$ cat src/rtl/background_loader_if.sv
// Background loader bus: game FSM request, map ROM read port and
// framebuffer write port grouped into one bundle.
interface background_loader_if #(
    parameter int ADDR_W = 13
);
    logic              load_background;
    logic [2:0]        background_select;
    logic [2:0]        rom_sel;
    logic [ADDR_W-1:0] rom_addr;
    logic [3:0]        rom_data;
    logic              fb_we;
    logic [ADDR_W-1:0] fb_addr;
    logic [3:0]        fb_data;
    logic              fb_ready;
    logic              busy;
    logic              done;

    // Loader side
    modport slave (
        input  load_background, background_select, rom_data, fb_ready,
        output rom_sel, rom_addr, fb_we, fb_addr, fb_data, busy, done
    );

    // Environment side (game FSM, ROM bank, framebuffer)
    modport master (
        output load_background, background_select, rom_data, fb_ready,
        input  rom_sel, rom_addr, fb_we, fb_addr, fb_data, busy, done
    );
endinterface

$ cat src/rtl/background_loader.sv
// Background loader: on a load request copies the selected map from the
// map ROM into the tile framebuffer, one ROM read per cell, raster order.
module background_loader #(
    parameter int MAP_W       = 80,
    parameter int MAP_H       = 60,
    parameter int ADDR_W      = 13,
    parameter int NUM_MAPS    = 5,
    parameter int ROM_LATENCY = 2
) (
    input  logic                Clk,
    input  logic                Reset_n,
    background_loader_if.slave  bg_if
);
    localparam int                CELLS    = MAP_W * MAP_H;
    localparam logic [ADDR_W-1:0] LAST_IDX = ADDR_W'(CELLS - 1);
    localparam int                CNT_W    = (ROM_LATENCY > 1) ? $clog2(ROM_LATENCY) : 1;

    typedef enum logic [2:0] {
        S_IDLE,
        S_ARM,
        S_FETCH,
        S_WAIT,
        S_WRITE,
        S_DONE
    } state_t;

    state_t            r_state;
    state_t            w_state_next;
    logic [ADDR_W-1:0] r_index;
    logic [ADDR_W-1:0] w_index_next;
    logic [2:0]        r_rom_sel;
    logic [2:0]        w_rom_sel_next;
    logic [CNT_W-1:0]  r_wait;
    logic [CNT_W-1:0]  w_wait_next;
    logic              w_busy;
    logic              w_write;
    logic              w_done;

    // State, cell index, latched map select and ROM wait counter
    always_ff @(posedge Clk or negedge Reset_n) begin
        if (!Reset_n) begin
            r_state   <= S_IDLE;
            r_index   <= '0;
            r_rom_sel <= '0;
            r_wait    <= '0;
        end else begin
            r_state   <= w_state_next;
            r_index   <= w_index_next;
            r_rom_sel <= w_rom_sel_next;
            r_wait    <= w_wait_next;
        end
    end

    // Next-state logic and per-state outputs
    always_comb begin
        w_state_next   = r_state;
        w_index_next   = r_index;
        w_rom_sel_next = r_rom_sel;
        w_wait_next    = r_wait;
        w_busy         = 1'b0;
        w_write        = 1'b0;
        w_done         = 1'b0;

        case (r_state)
            S_IDLE: begin
                w_state_next = S_IDLE;
            end
            S_ARM: begin
                w_busy = 1'b1;
                // The game FSM updates the select on the load edge, so it is
                // only trustworthy one cycle later, here.
                if (int'(bg_if.background_select) < NUM_MAPS) begin
                    w_rom_sel_next = bg_if.background_select;
                end else begin
                    w_rom_sel_next = '0;
                end
                w_index_next = '0;
                w_state_next = S_FETCH;
            end
            S_FETCH: begin
                w_busy      = 1'b1;
                w_wait_next = CNT_W'(ROM_LATENCY - 1);
                if (ROM_LATENCY > 1) begin
                    w_state_next = S_WAIT;
                end else begin
                    w_state_next = S_WRITE;
                end
            end
            S_WAIT: begin
                w_busy      = 1'b1;
                w_wait_next = r_wait - CNT_W'(1);
                if (r_wait <= CNT_W'(1)) begin
                    w_state_next = S_WRITE;
                end
            end
            S_WRITE: begin
                w_busy  = 1'b1;
                w_write = 1'b1;
                if (bg_if.fb_ready) begin
                    if (r_index == LAST_IDX) begin
                        w_state_next = S_DONE;
                    end else begin
                        w_index_next = r_index + ADDR_W'(1);
                        w_state_next = S_FETCH;
                    end
                end
            end
            S_DONE: begin
                w_done       = 1'b1;
                w_state_next = S_IDLE;
            end
            default: begin
                w_state_next = S_IDLE;
            end
        endcase

        // A load request from any state (re)starts the copy; an aborted
        // copy never reaches DONE, so it produces no done pulse.
        if (bg_if.load_background) begin
            w_state_next = S_ARM;
        end
    end

    // rom_addr and fb_addr both follow the index, which only changes on
    // write completion or in ARM, so the ROM sees a stable address.
    assign bg_if.rom_sel  = r_rom_sel;
    assign bg_if.rom_addr = r_index;
    assign bg_if.fb_addr  = r_index;
    assign bg_if.fb_we    = w_write;
    assign bg_if.fb_data  = w_write ? bg_if.rom_data : '0;
    assign bg_if.busy     = w_busy;
    assign bg_if.done     = w_done;
endmodule
$ cat src/flat_wrapper.sv
// flat-port wrapper written by rule: the top's interface ports become plain ports
module background_loader_flat 
#(
    parameter int MAP_W       = 80,
    parameter int MAP_H       = 60,
    parameter int ADDR_W      = 13,
    parameter int NUM_MAPS    = 5,
    parameter int ROM_LATENCY = 2
)
  (Clk, Reset_n, bg_if_load_background, bg_if_background_select, bg_if_rom_data, bg_if_fb_ready, bg_if_rom_sel, bg_if_rom_addr, bg_if_fb_we, bg_if_fb_addr, bg_if_fb_data, bg_if_busy, bg_if_done);
  background_loader_if #(.ADDR_W(ADDR_W)) bg_if_i ();
  input  logic Clk;
  input  logic Reset_n;
  input wire logic [$bits(bg_if_i.load_background)-1:0] bg_if_load_background;
  input wire logic [$bits(bg_if_i.background_select)-1:0] bg_if_background_select;
  input wire logic [$bits(bg_if_i.rom_data)-1:0] bg_if_rom_data;
  input wire logic [$bits(bg_if_i.fb_ready)-1:0] bg_if_fb_ready;
  output wire logic [$bits(bg_if_i.rom_sel)-1:0] bg_if_rom_sel;
  output wire logic [$bits(bg_if_i.rom_addr)-1:0] bg_if_rom_addr;
  output wire logic [$bits(bg_if_i.fb_we)-1:0] bg_if_fb_we;
  output wire logic [$bits(bg_if_i.fb_addr)-1:0] bg_if_fb_addr;
  output wire logic [$bits(bg_if_i.fb_data)-1:0] bg_if_fb_data;
  output wire logic [$bits(bg_if_i.busy)-1:0] bg_if_busy;
  output wire logic [$bits(bg_if_i.done)-1:0] bg_if_done;
  assign bg_if_i.load_background = bg_if_load_background;
  assign bg_if_i.background_select = bg_if_background_select;
  assign bg_if_i.rom_data = bg_if_rom_data;
  assign bg_if_i.fb_ready = bg_if_fb_ready;
  assign bg_if_rom_sel = bg_if_i.rom_sel;
  assign bg_if_rom_addr = bg_if_i.rom_addr;
  assign bg_if_fb_we = bg_if_i.fb_we;
  assign bg_if_fb_addr = bg_if_i.fb_addr;
  assign bg_if_fb_data = bg_if_i.fb_data;
  assign bg_if_busy = bg_if_i.busy;
  assign bg_if_done = bg_if_i.done;
  background_loader #(.MAP_W(MAP_W), .MAP_H(MAP_H), .ADDR_W(ADDR_W), .NUM_MAPS(NUM_MAPS), .ROM_LATENCY(ROM_LATENCY)) u_core (.Clk(Clk), .Reset_n(Reset_n), .bg_if(bg_if_i));
endmodule
$ cat config.mk
export PLATFORM = asap7
export DESIGN_NAME = background_loader_flat
export DESIGN_NICKNAME = d
export VERILOG_FILES = /design/src/rtl/background_loader_if.sv /design/src/rtl/background_loader.sv /design/src/flat_wrapper.sv
export SDC_FILE = /design/constraint.sdc
export NUM_CORES = 1
export LEC_CHECK = 0
export BUFFER_PORTS_ARGS = -buffer_cell BUFx3_ASAP7_75t_R
export CAP_MARGIN = 20
export CORE_MARGIN = 1
export CORE_UTILIZATION = 55
export CORNER = TC
export DETAILED_ROUTE_END_ITERATION = 10
export GPL_ROUTABILITY_DRIVEN = 0
export GPL_TIMING_DRIVEN = 0
export PLACE_DENSITY = 0.87
export SLEW_MARGIN = 40
export SYNTH_ARGS = -nofsm -noshare
export SYNTH_HDL_FRONTEND = slang
export SYNTH_SLANG_ARGS = --single-unit
$ cat constraint.sdc
# times in ps, capacitances in fF
create_clock -name Clk -period 460 [get_ports Clk]
set_input_delay 23 -clock Clk [delete_from_list [all_inputs] [get_ports Clk]]
set_output_delay 23 -clock Clk [all_outputs]
set_load 2 [all_outputs]
==> results.py, run 1 <==
metrics = {
    "detailed_routing": {
        "vias_per_cell": 6.39,
        "drtIter0Drc": 9,
        "vias": 1635,
        "first_pass_iters": 3,
        "m4WireLength_um": 47,
        "routed_wl_um": 423,
        "m2_length_um": 128,
        "m3_wirelength_um": 224,
        "postRouteAntennaNets": 0,
        "wl_per_cell_um": 1.65,
        "drc": 0,
    },
    "sta": {
        "period_needed_ps": 324,
        "fin_skew_ps": 3.76,
        "rsz0062_at_grt": "false",
        "slew-limit-headroom_pct": 73.7,
        "worst_slew_pin_slew_ps": 84.1,
        "tns_ps": 0,
        "period_share_pct": 70.5,
        "finalHoldViolCount": 0,
        "slew_viol_final": 0,
        "fmax_mhz": 3080,
        "setup_slack_ps": 136,
        "setup_viol_count_final": 0,
    },
    "yosys": {
        "yosys_warnings": 1,
        "ys_seq_area_share_pct": 39.8,
        "synthFlopType": "DFFASRHQNx1",
        "netlist_instances": 142,
        "synthMostInstantiatedCell": "INVx1",
        "synth.largest_area_cell": "DFFASRHQNx1",
        "synth_cell_types": 26,
        "syn_area_um2": 18.1,
        "syn_avg_cell_area_um2": 0.128,
        "yosysTopAreaCellShare_pct": 39.8,
        "synthTopCellsByCount": "22 x INVx1, 19 x DFFASRHQNx1, 14 x BUFx2, 12 x AND3x1, 9 x AND2x2",
        "async_flop_share_pct": 100,
        "yosys-top-cells-area": "DFFASRHQNx1 40%, AND3x1 5.8%, BUFx2 5.6%",
        "synth-seq-cells": 19,
    },
    "worst_setup_path": {
        "r2r_end": "u_core.bg_if.fb_addr[6]$_DFFE_PN0P_",
        "cp.arrival_ps": 354,
        "rrSetupSlack_ps": 136,
        "r2r_cells": 5,
        "crit_type": "reg -> reg",
        "r2r-start": "u_core.bg_if.fb_addr[0]$_DFFE_PN0P_",
        "crit_path_end_kind": "register",
        "crit_required_ps": 490,
        "cp_max_fo": 6,
        "startpoint_type": "register",
    },
    "min_path": {
        "hold-path-endpoint": "u_core.bg_if.rom_sel[0]$_DFFE_PN0P_",
        "hold_depth": 3,
        "worstHoldPathType": "in -> reg",
        "min_from": "bg_if_background_select[0]",
    },
    "global_routing": {
        "grt_overflow_total": 0,
        "grt_max_degree": 20,
        "grt_pass1_vias": 1513,
        "grt_pass1_wl_um": 672,
        "track_usage_pct": 8.68,
    },
    "cts": {
        "cts_setup_buffers": 0,
        "postCtsHoldBufs": 6,
        "clkTransAtPathRegs_ps": 32,
        "post_cts_resized": 0,
        "clkLatencyLatePin_ps": 45,
        "cts_tree": "built",
        "cts.sinks": 19,
        "cts_root_buf": "BUFx2",
        "numCtsBuffers": 3,
        "clk_path_buf_depth": 2,
        "htreeDepth": 1,
    },
    "die": {
        "pin_count": 47,
        "design.die.area_um2": 59.9,
        "die_h_um": 7.74,
        "dieWidth_um": 7.74,
        "rows": 20,
        "start_util_pct": 59.1,
        "core_um2": 30.6,
    },
    "place": {
        "detailedPlace.worstSlack_ps": 138,
        "placed_area_um2": 24.1,
        "numPortBuffers": 46,
        "place_hpwl_um": 343,
    },
    "final_layout": {
        "final_cell_area_um2": 24.8,
        "syn_to_final_growth_pct": 37.0,
        "layout-drive-gt1-share_pct": 45.4,
        "final_util_pct": 81.0,
        "antenna_cells": 0,
        "nets": 228,
    },
    "pwr": {
        "vdd_drop_max_v": 0.00259,
        "power.density_mw_per_mm2": 3230,
        "leakagePower_nw": 22.9,
    },
    "job": {
        "cap_viol_max_count": 0,
    },
    "run_status": {
        "status": "complete, no violations",
    },
}
through the flow:
| step | cells | total power [W] | hold WS, ps |
|---|---|---|---|
| 6_report | 256 | 0.0000800 | 3.96 |
| 5_1_grt | 256 | 0.0000828 | 3.03 |
| 4_1_cts | 256 | 0.0000801 | 4.41 |
| 3_5_place_dp | 246 | 0.0000569 | 28.4 |
| 3_3_place_gp | 246 | 0.0000564 | 28.1 |
| 2_1_floorplan | 160 | 0.0000484 | 1.84 |
routing by layer:
layer  global-route usage (%)  share of wire (%)  vias up
M7                          0                  0        -
M4                       2.24                 11       33
M6                          0                  0        0
M5                       2.79                5.2        0
M3                       19.8                 53      153
M2                       17.1                 30      841
M1                          -                  -      608
placed cells by master (no fill, tap or decap):
master	netlist	layout
AOI21x1	2	2
OR3x1	7	7
BUFx3	0	46
NAND2x1	3	3
TIEHIx1	1	19
NAND2x2	1	1
OA211x2	4	4
DFFASRHQNx1	19	19
AND4x1	4	4
INVx1	22	22
AO32x1	3	3
AO221x1	1	1
NOR3x1	1	1
NOR2x1	7	7
OR4x2	3	3
AND5x1	2	2
AND2x2	9	9
AO31x2	1	1
XNOR2x2	4	4
OAI21x1	3	3
BUFx2	14	24
INVx2	1	1
AND3x1	12	12
AO21x1	8	8
OR4x1	5	5
AO221x2	1	1
OA21x2	4	4
sequential cells by signal (all words and copies together), names as in the netlist:
register / count
u_core.r_state: 3
u_core.bg_if.fb_addr: 13
u_core.bg_if.rom_sel: 3
worst max-delay path: stages (launching register included):
cell         delay [ps]
DFFASRHQNx1          85
OR4x2                63
OR3x1                39
OR4x2                59
NAND2x2              27
OA211x2              33
worst max-delay path by stage:
stage	startpoint	endpoint	cells past startpoint
finish	u_core.bg_if.fb_addr[0]$_DFFE_PN0P_	u_core.bg_if.fb_addr[6]$_DFFE_PN0P_	5
global route	u_core.bg_if.fb_addr[0]$_DFFE_PN0P_	u_core.bg_if.fb_addr[6]$_DFFE_PN0P_	5
CTS	u_core.bg_if.fb_addr[0]$_DFFE_PN0P_	u_core.bg_if.fb_addr[6]$_DFFE_PN0P_	5
detailed placement	u_core.bg_if.fb_addr[0]$_DFFE_PN0P_	u_core.bg_if.fb_addr[8]$_DFFE_PN0P_	5
global placement	u_core.bg_if.fb_addr[0]$_DFFE_PN0P_	u_core.bg_if.fb_addr[8]$_DFFE_PN0P_	5
floorplan	u_core.bg_if.fb_addr[0]$_DFFE_PN0P_	u_core.bg_if.fb_addr[4]$_DFFE_PN0P_	5
logic make-up after synthesis:
| logic type | share of synthesized area, % |
|---|---|
| and+or+nand+nor | 28.3 |
| buffers and inverters | 11.3 |
| AOI/OAI and AO/OA | 16.8 |
| DFF | 39.8 |
| xor gates and xnor gates | 3.54 |
| other | 0.242 |
cell type report:
cell class | instances | area, um^2
sequential | 19 | 7.20
fill | 149 | 5.80
clock buffer | 4 | 0.292
tie | 19 | 0.831
timing repair buffer | 52 | 4.46
buffer | 14 | 1.02
tap | 40 | 1.17
inverter | 23 | 1.02
multi-input combinational | 85 | 8.82
power breakdown:
part / total [W] / leakage (nW) / switching, W / internal, W
logic: 0.0000234 / 19.8 / 0.0000130 / 0.0000104
clock network: 0.0000233 / 0.273 / 0.0000144 / 0.00000889
registers: 0.0000333 / 2.78 / 0.00000187 / 0.0000314
Note: power is estimated with default switching activity, not from simulation.
==> inputs of run 2 (changes only) <==
--- a/config.mk
+++ b/config.mk
@@ -8,12 +8,12 @@
 export BUFFER_PORTS_ARGS = -buffer_cell BUFx3_ASAP7_75t_R
 export CAP_MARGIN = 20
 export CORE_MARGIN = 1
-export CORE_UTILIZATION = 55
+export CORE_UTILIZATION = 46
 export CORNER = TC
 export DETAILED_ROUTE_END_ITERATION = 10
 export GPL_ROUTABILITY_DRIVEN = 0
 export GPL_TIMING_DRIVEN = 0
-export PLACE_DENSITY = 0.87
+export PLACE_DENSITY = 0.78
 export SLEW_MARGIN = 40
 export SYNTH_ARGS = -nofsm -noshare
 export SYNTH_HDL_FRONTEND = slang
==> constraint.sdc (replaced) <==
# times in ps, capacitances in fF
create_clock -name Clk -period 290 [get_ports Clk]
set_input_delay 14.5 -clock Clk [delete_from_list [all_inputs] [get_ports Clk]]
set_output_delay 14.5 -clock Clk [all_outputs]
set_load 2 [all_outputs]
==> run 2 against run 1 <==
Sequential cell count is the same. Critical path depth is the same. Global-route usage shrank 0.48 points. Sequential power grew 57%. Via count grew 2.3%. Critical path type unchanged. Count of clock-buffer cells in the layout is the same. First-iteration DRC count grew to 3.4 times the previous value. Utilization shrank 11 points. Total power grew 62%.
==> results.py, run 2 (same netlist as run 1, synthesis figures left out) <==
metrics = {
    "run_status": {
        "status": "complete, no violations",
    },
    "worst_setup_path": {
        "r2r-start": "u_core.bg_if.fb_addr[0]$_DFFE_PN0P_",
        "cp.arrival_ps": 320,
        "slowest_stage": "DFFASRHQNx1",
        "crit_type": "reg -> reg",
        "cp_max_fo": 6,
        "startpoint_type": "register",
        "r2r_end": "u_core.bg_if.fb_addr[6]$_DFFE_PN0P_",
        "crit_required_ps": 320,
        "slowest_delay_ps": 69,
        "crit_path_frequent_cell": "OR4x2",
        "crit_path_end_kind": "register",
        "rrSetupSlack_ps": 0.06,
        "path_cells": "OR4x2 -> OR3x1 -> OR4x2 -> NAND2x2 -> OA211x2",
        "r2r_cells": 5,
    },
    "cts": {
        "clkTransAtPathRegs_ps": 32,
        "cts.sinks": 19,
        "clk_path_buf_depth": 2,
        "cts_tree": "built",
        "numCtsBuffers": 3,
        "htreeDepth": 1,
        "cts_root_buf": "BUFx2",
        "clkLatencyLatePin_ps": 46,
    },
    "global_routing": {
        "track_usage_pct": 8.20,
        "grt_pass1_wl_um": 700,
        "grt_max_degree": 20,
        "grt_overflow_total": 0,
        "grt_pass1_vias": 1590,
    },
    "place": {
        "place_hpwl_um": 340,
        "numPortBuffers": 46,
    },
    "final_layout": {
        "layout_common_cells": "54 x BUFx3, 28 x BUFx2, 21 x INVx1",
        "layout-drive-gt1-share_pct": 48.7,
        "final_common_cell": "BUFx3",
        "syn_to_final_growth_pct": 43.2,
        "antenna_cells": 0,
        "largest_register_ffs": 13,
        "fillCellCount": 203,
        "nets": 240,
    },
    "detailed_routing": {
        "first_pass_iters": 3,
        "drc": 0,
        "m3_wirelength_um": 224,
        "drtIter0Drc": 31,
        "vias": 1673,
        "postRouteAntennaNets": 0,
        "m2_length_um": 144,
        "routed_wl_um": 438,
        "m4WireLength_um": 40,
        "wl_per_cell_um": 1.61,
        "vias_per_cell": 6.15,
    },
    "die": {
        "start_util_pct": 49.1,
        "rows": 22,
        "pin_count": 47,
        "core_um2": 36.9,
        "design.die.area_um2": 68.5,
        "dieWidth_um": 8.27,
        "die_h_um": 8.27,
    },
    "sta": {
        "tns_ps": 0,
        "slew-limit-headroom_pct": 74.8,
        "rsz0062_at_grt": "true",
        "period_share_pct": 100,
        "setup_viol_count_final": 0,
        "period_needed_ps": 290,
        "finalHoldViolCount": 0,
        "holdWs_ps": 1.53,
        "slew_viol_final": 0,
        "fmax_mhz": 3450,
        "fin_skew_ps": 3.64,
        "worst_slew_pin_slew_ps": 80.8,
    },
    "job": {
        "cap_viol_max_count": 0,
    },
    "min_path": {
        "worstHoldPathType": "in -> async",
    },
    "pwr": {
        "power.density_mw_per_mm2": 5010,
        "leakagePower_nw": 24.7,
        "vdd_drop_max_v": 0.00193,
    },
}
==> run 2: how the worst max path moves through the flow <==
stage	from	end
after floorplan	u_core.bg_if.fb_addr[0]$_DFFE_PN0P_	u_core.bg_if.fb_addr[4]$_DFFE_PN0P_
after global placement	u_core.bg_if.fb_addr[0]$_DFFE_PN0P_	u_core.bg_if.fb_addr[8]$_DFFE_PN0P_
after detailed placement	u_core.bg_if.fb_addr[0]$_DFFE_PN0P_	u_core.bg_if.fb_addr[4]$_DFFE_PN0P_
after CTS	u_core.bg_if.fb_addr[3]$_DFFE_PN0P_	u_core.bg_if.fb_addr[6]$_DFFE_PN0P_
after global routing	u_core.bg_if.fb_addr[0]$_DFFE_PN0P_	u_core.bg_if.fb_addr[6]$_DFFE_PN0P_
final	u_core.bg_if.fb_addr[0]$_DFFE_PN0P_	u_core.bg_if.fb_addr[6]$_DFFE_PN0P_
==> run 2: repair_timing <==
item,in CTS,in global routing
resized for setup,1,0
endpoints found under the setup margin,7,5
endpoints found under the hold margin,24,0
setup buffers,5,3
hold buffers,10,0
pin swaps,4,4
==> run 2: routing by layer <==
| metal | part of all wire, % | vias to the layer above | GRT usage [%] |
|---|---|---|---|
| M3 | 51 | 122 | 17.3 |
| M1 | - | 632 | - |
| M4 | 9.1 | 43 | 2.21 |
| M5 | 6.4 | 0 | 4.25 |
| M6 | 0 | 0 | 0 |
| M7 | 0 | - | 0 |
| M2 | 33 | 876 | 16.2 |
==> run 2: through the flow <==
step	setup slack, ps	power (W)	cells	utilization [%]	instance area (um^2)
after floorplan	-8.79	0.0000768	160	-	18.9
final	0.0587	0.000130	272	70.3	25.9
after global placement	-27.5	0.0000895	250	65.6	24.2
after CTS	-0.360	0.000129	269	69.6	25.7
after detailed placement	-27.7	0.0000899	250	65.6	24.2
after global routing	-3.57	0.000135	272	70.3	25.9
==> run 2: worst max-delay path: cells and delay by family, from the launching register on <==
kind | cells | cell delay [ps]
AND/OR/NAND/NOR | 4 | 171
AO/OA/AOI/OAI | 1 | 32
flip-flops | 1 | 69
==> run 2: power breakdown <==
group          switching, W  leakage (nW)  internal (W)   total, W
combinational     0.0000216          21.7     0.0000185  0.0000401
clock             0.0000233         0.273     0.0000141  0.0000374
sequential       0.00000253          2.78     0.0000498  0.0000524
==> run 2: layout make-up <==
type,instances,area [um^2],share of cell area (%)
tie cells,19,0.831,3.20
clock buffers,4,0.292,1.12
flip-flops and latches,19,7.20,27.8
multi-input cells,85,8.82,34.0
inverters,23,1.04,3.99
well taps,44,1.28,4.95
plain buffers,14,1.02,3.93
repair buffers,64,5.45,21.0
